[src/rtl/pow2_pkg.sv]
// Shared definitions for the power-of-two normalizer and the logarithm stage.
//   state_t    : normalizer FSM states
//   POW2_WIDTH : default data width shared by the normalizer and log2 stage
package pow2_pkg;

  localparam int POW2_WIDTH = 8;

  typedef enum logic [1:0] {
    ST_IDLE,
    ST_SCAN,
    ST_DONE
  } state_t;

endpackage

[src/rtl/pow2_normalizer.sv]
// Sequential MSB isolator feeding the power-of-two logarithm stage.
// Accepts an unsigned number, shifts it left one bit per cycle until the top
// bit is set, and reports the isolated MSB as a one-hot value. Also flags
// exact powers of two and zero inputs.
// Ports:
//   clk, rst_n            : clock, synchronous active-low reset
//   in_valid/in_ready     : input handshake (ready only while idle)
//   in_number             : unsigned value to normalize
//   out_valid/out_ready   : result handshake (valid held until consumed)
//   out_number            : isolated MSB, one-hot or zero
//   out_exact             : input was a nonzero power of two
//   out_zero              : input was zero
module pow2_normalizer
  import pow2_pkg::*;
#(
  parameter int WIDTH = POW2_WIDTH,
  parameter int CNT_W = $clog2(WIDTH)
) (
  input  logic             clk,
  input  logic             rst_n,
  input  logic             in_valid,
  output logic             in_ready,
  input  logic [WIDTH-1:0] in_number,
  output logic             out_valid,
  input  logic             out_ready,
  output logic [WIDTH-1:0] out_number,
  output logic             out_exact,
  output logic             out_zero
);

  localparam logic [WIDTH-1:0] TOP_BIT = {1'b1, {(WIDTH-1){1'b0}}};

  state_t           state;
  logic [WIDTH-1:0] work;
  logic [CNT_W-1:0] k;
  logic             exact_q;
  logic             exact_in;

  // x is a power of two iff it is nonzero and clearing its lowest set bit
  // leaves nothing behind.
  assign exact_in = (in_number != '0) && ((in_number & (in_number - 1'b1)) == '0);
  assign in_ready = (state == ST_IDLE);

  always_ff @(posedge clk) begin
    if (!rst_n) begin
      state      <= ST_IDLE;
      work       <= '0;
      k          <= '0;
      exact_q    <= 1'b0;
      out_valid  <= 1'b0;
      out_number <= '0;
      out_exact  <= 1'b0;
      out_zero   <= 1'b0;
    end else begin
      case (state)
        ST_IDLE: begin
          if (in_valid) begin
            work    <= in_number;
            k       <= '0;
            exact_q <= exact_in;
            state   <= ST_SCAN;
          end
        end
        ST_SCAN: begin
          if (work == '0) begin
            out_number <= '0;
            out_zero   <= 1'b1;
            out_exact  <= 1'b0;
            out_valid  <= 1'b1;
            state      <= ST_DONE;
          end else if (work[WIDTH-1]) begin
            // k shifts were needed, so the MSB sat at WIDTH-1-k.
            out_number <= TOP_BIT >> k;
            out_zero   <= 1'b0;
            out_exact  <= exact_q;
            out_valid  <= 1'b1;
            state      <= ST_DONE;
          end else begin
            // Nonzero work reaches the top bit within WIDTH-1 shifts,
            // so k cannot wrap.
            work <= work << 1;
            k    <= k + 1'b1;
          end
        end
        ST_DONE: begin
          if (out_ready) begin
            out_valid <= 1'b0;
            state     <= ST_IDLE;
          end
        end
        default: state <= ST_IDLE;
      endcase
    end
  end

endmodule

[config.mk]
export PLATFORM = ihp-sg13g2
export DESIGN_NAME = pow2_normalizer
export DESIGN_NICKNAME = d
export VERILOG_FILES = /design/src/rtl/pow2_pkg.sv /design/src/rtl/pow2_normalizer.sv
export SDC_FILE = /design/constraint.sdc
export NUM_CORES = 1
export LEC_CHECK = 0
export BUFFER_PORTS_ARGS = -buffer_cell sg13g2_buf_2
export CORE_AREA = 18 18 94 153
export CTS_BUF_LIST = sg13g2_buf_8 sg13g2_buf_16
export DETAILED_ROUTE_END_ITERATION = 10
export DIE_AREA = 0 0 112 171
export MAX_ROUTING_LAYER = Metal4
export PLACE_DENSITY_LB_ADDON = 0.12
export SYNTH_ARGS = -nofsm -noshare
export SYNTH_HDL_FRONTEND = slang
export SYNTH_SLANG_ARGS = --single-unit
[constraint.sdc]
create_clock -name clk -period 1.3 [get_ports clk]
set_input_delay 0.065 -clock clk [delete_from_list [all_inputs] [get_ports clk]]
set_output_delay 0.065 -clock clk [all_outputs]
set_load 0.02 [all_outputs]
-- Word level (Yosys, flattened, before mapping)
Cells that the tools add are included.
- word-level logic and storage cells: 57
- flip-flop bits (word level): 25
- input port bits: 12
- output and inout port bits: 12
- shift operators: 1
- mux-type cells: 23
- bitwise gates (word level): 1
- add/sub/neg operators: 2
- equal/unequal tests: 7
- reduce and logical (&&, ||, !) cells: 14
- operators by type and width (operator ; number):
    two-way mux 8 bit ; 5
    logical NOT 8 bit ; 2
    one-hot mux 8 bit (2 select lines) ; 1
    two-way mux 3 bit ; 3
    AND reduction 3 bit ; 3
    AND 8 bit ; 1
    two-way mux 2 bit ; 4
    inequality test 2 bit, second input constant ; 4
    nonzero test 8 bit ; 1
    right shift 8 x 3 -> 8 bit, first input constant ; 1
    subtractor 8 x 1 -> 8 bit, second input constant ; 1
    two-way mux 1 bit ; 7
    one-hot mux 2 bit (3 select lines) ; 1
    one-hot mux 3 bit (2 select lines) ; 1
    nonzero test 2 bit ; 3
    AND reduction 2 bit ; 2
    AND reduction 4 bit ; 1
    adder 3 x 1 -> 3 bit, second input constant ; 1
    inequality test 3 bit, second input constant ; 1
    equality test 2 x 1 -> 1 bit, second input constant ; 1
    equality test 2 bit, second input constant ; 1
    logical NOT 2 bit ; 1
    one-hot mux 1 bit (2 select lines) ; 1
    logical AND 1 bit ; 1

-- Longest topological paths before layout
- depth after elaboration: 4
- mapped depth: 6

-- Worst setup path after synthesis
Ideal clock, no wire load.
- path type: flip-flop to flip-flop
- start: reg work[2]
- end: reg work[2]
- data arrival time: 0.929 ns
- setup slack: 0.253 ns
- required time: 1.182 ns
- library setup time: 0.118 ns
- period minus slack after synthesis: 1.047 ns
- cell stages (with the launch flop): 7
- path through: dfrbpq_1 -> nor4_2 -> a21oi_2 -> a22oi_1 -> buf_8 -> nand2b_1 -> and3_1
- longest elaborated chain between the ends: 3
- ends and longest elaborated chain (element ; line ; text):
    start, declared ; pow2_normalizer.sv:34 ; logic [WIDTH-1:0] work;
    start signal, assigned ; pow2_normalizer.sv:58 ; work <= in_number;
    start signal, assigned ; pow2_normalizer.sv:81 ; work <= work << 1;
    logical NOT 8 bit ; pow2_normalizer.sv:65 ; if (work == '0) begin
    inequality test 2 bit (no source line) ; - ;
    AND reduction 4 bit (no source line) ; - ;
Every way passes these cells.
A chain may end at the register's enable or synchronous reset.

-- Worst setup path after layout
- start: reg work[2]
- end: reg work[3]
- longest elaborated chain between the ends: 3
- ends and longest elaborated chain (element ; line):
    logical NOT 8 bit or two-way mux 8 bit (tied branches) ; pow2_normalizer.sv:65, pow2_normalizer.sv:71
    inequality test 2 bit (no source line) or two-way mux 8 bit (tied branches) ; -
    AND reduction 4 bit (no source line) or one-hot mux 8 bit (2 select lines) (tied branches) ; -
Parallel ways exist; a longest one is shown, timed or not. The select of a mux whose other input is x is not followed.

==> impl_metrics.tcl <==
set metrics [dict create \
    outcome "finished clean" \
    wl_per_cell_um 24.6 \
    die_height_um 171 \
    rsz0062_at_grt "no" \
    area_delta_synth_final_pct 20.2 \
    grt_max_degree 9 \
    fin_crit_ps 1150 \
    fin_worst_skew_ps 2.65 \
    critPathTopFamily "simple AND/OR/NAND/NOR gates" \
    antennaDiodeCount 0 \
    maxSlewViolCount 0 \
    start_util_pct 24.4 \
    worst_slew_pin_slew_ps 265 \
    cts_sinks 25 \
    nets 216 \
    place_inst 197 \
    grt_overflow 0 \
    criticalPathCategory "reg2reg" \
    power_w 0.00192 \
    dp_hpwl_mm 4.11 \
    path_buf_inv 1 \
    postCtsSetupRepairBufs 0 \
    ir_drop_v 0.00319 \
    grt.total_usage_pct 5.45 \
    dieArea_um2 19200 \
    synth_seq_cells 25 \
    critPathMaxFanout 8 \
    fin_crit_sh_pct 88.5 \
    boundaryPins 24 \
    avgViaCountPerCell 5.46 \
    grt.metal4_usage_pct 0 \
    yosysUniqueCellTypes 29 \
    final_cells 205 \
    setup_viol 0 \
    p_per_area_nw_per_um2 658 \
    drv_fanout 0 \
    num_tap_cells 0 \
    synth_top_area_share_pct 50.3 \
    fill_cells 716 \
    clk_pin_slew_ps 30 \
    use_metal2_pct 11.6 \
    cap_violations 0 \
    clock.fmax_mhz 869 \
    power.leakage_nw 443 \
    critPathCaptureType "flop" \
    antenna_found_initial 0 \
    grt_pass1_vias 1154 \
    multiInputGateArea_um2 1080 \
    crit_path_start_kind "flop" \
    path_depth 6 \
    h-tree-depth 2 \
    min_path_type "in2reg" \
    postLayoutCoreUtil_pct 29.3 \
    syn_inst 147 \
    final-hold-violation-count 0 \
    gp_congestion 0.596 \
    seq_area_frac_synth_pct 50.3 \
    cp.required_ps 1330 \
    route.detailed.drc 0 \
    syn_area_um2 2430 \
    cpPeakStageDelay_ps 200 \
    rows 35 \
    synth_flop_cell "dfrbpq_1" \
    cts_hold_buf 0 \
    hold_path_depth 2 \
    vias 1120 \
    slew_headroom_pct 89.4 \
    io_buffer_count 23 \
    ys_top_cells_by_count "dfrbpq_1 (25), a22oi_1 (18), nand2b_1 (13), nor2_1 (13), nor2b_1 (13)" \
    arrival_ps 1180 \
    drt_iter0_drc 56 \
    numCtsBuffers 5 \
    path_cells "nor4_2 > a21oi_2 > a22oi_1 > buf_1 > nand2b_1 > and3_1" \
    place_area_um2 2790 \
    core_um2 9970 \
    synth_most_common_cell "dfrbpq_1" \
    use_metal3_pct 4.91 \
    ys.warnings.count 1 \
    grt_pass1_wl_mm 7.83 \
    final-seq-area_um2 1220 \
    drive_gt1_share_pct 16.6 \
    synth_area_leaders "dfrbpq_1 (50%), a22oi_1 (8.0%), nand2b_1 (4.8%)" \
    grt_busiest_layer "Metal2" \
    drtAntennaViolNets 0 \
    reg2reg_depth 6 \
    synth_top_area_cell "dfrbpq_1" \
    cts_buffer_depth 2 \
    drt_pass1_iterations 5 \
    postLayoutCellArea_um2 2920 \
    slowest_stage "dfrbpq_1" \
    fin_setup_tns_ps 0 \
    die_width_um 112 \
    clk_latency_ps 150 \
    cts_tree "done" \
    clockRootBuffer "buf_8" \
    wirelength_mm 5.04 \
    avgSynthCellArea_um2 16.6 \
    cts_resized 0 \
]
==> state kept, by name (all words and copies together) (netlist names) <==
signal / flops
out_number: 8
work: 8
k: 3
state: 2
exact_q: 1
out_exact: 1
out_valid: 1
out_zero: 1
==> cell type report <==
cell class              count  share of cell area, %
flip-flops and latches     25                   41.9
multi-input cells         109                   36.8
repair buffers             32                   9.37
tie cells                  25                   6.20
clock buffers               5                   4.03
inverters                   6                   1.18
clock inverters             3                  0.558
==> worst reg2reg max path, stage by stage (launching register included) <==
cell and delay, ps:
dfrbpq_1 200, nor4_2 190, a21oi_2 150, a22oi_1 120
buf_1 170, nand2b_1 100, and3_1 120
==> power by group <==
group / switching, W / internal, W
registers: 0.0000373 / 0.00111
logic: 0.000151 / 0.000123
clock network: 0.000206 / 0.000291
total: 0.000394 / 0.00153
==> final timing paths <==
path                                              end                 start  slack [ps]
worst max-delay path             work[3]$_SDFFE_PN0P_  work[2]$_SDFFE_PN0P_         150
worst min-delay path            state[0]$_SDFFE_PN0P_                 rst_n         130
worst max register to register   work[3]$_SDFFE_PN0P_  work[2]$_SDFFE_PN0P_         150
worst min register to register   exact_q$_SDFFE_PN0P_  exact_q$_SDFFE_PN0P_         300
==> layer usage <==
layer	routed length (um)	share of wire (%)
Metal2	3180	63
Metal3	1790	36
Metal4	63	1.3
Metal5	0	0
==> metrics by stage <==
stage               worst slack (ps)  hold WS, ps
floorplan                        253          180
global placement                 196          292
global route                    36.1          144
CTS                              129          133
finish                           149          135
detailed placement               152          291
==> cells by family (layout without fill, tap and decap cells) <==
| group | after synthesis | count (layout) | synth area share, % |
|---|---|---|---|
| compound gates | 32 | 32 | 13.9 |
| xor+xnor | 3 | 3 | 1.79 |
| simple gates | 74 | 74 | 28.5 |
| buf+inv | 12 | 46 | 5.15 |
| flops | 25 | 25 | 50.3 |
| other cells | 1 | 25 | 0.298 |
==> placed cells by master (no fill, tap or decap), drive strengths merged <==
cell / instances
a21oi: 5
a221oi: 2
a22oi: 18
and2: 5
and3: 6
buf: 37
dfrbpq: 25
inv: 9
nand2: 8
nand2b: 13
nand3: 6
nand4: 1
nor2: 13
nor2b: 14
nor3: 4
nor4: 1
o21ai: 7
or2: 1
or4: 2
tiehi: 25
xnor2: 2
xor2: 1
(Power assumes the default switching activity.)
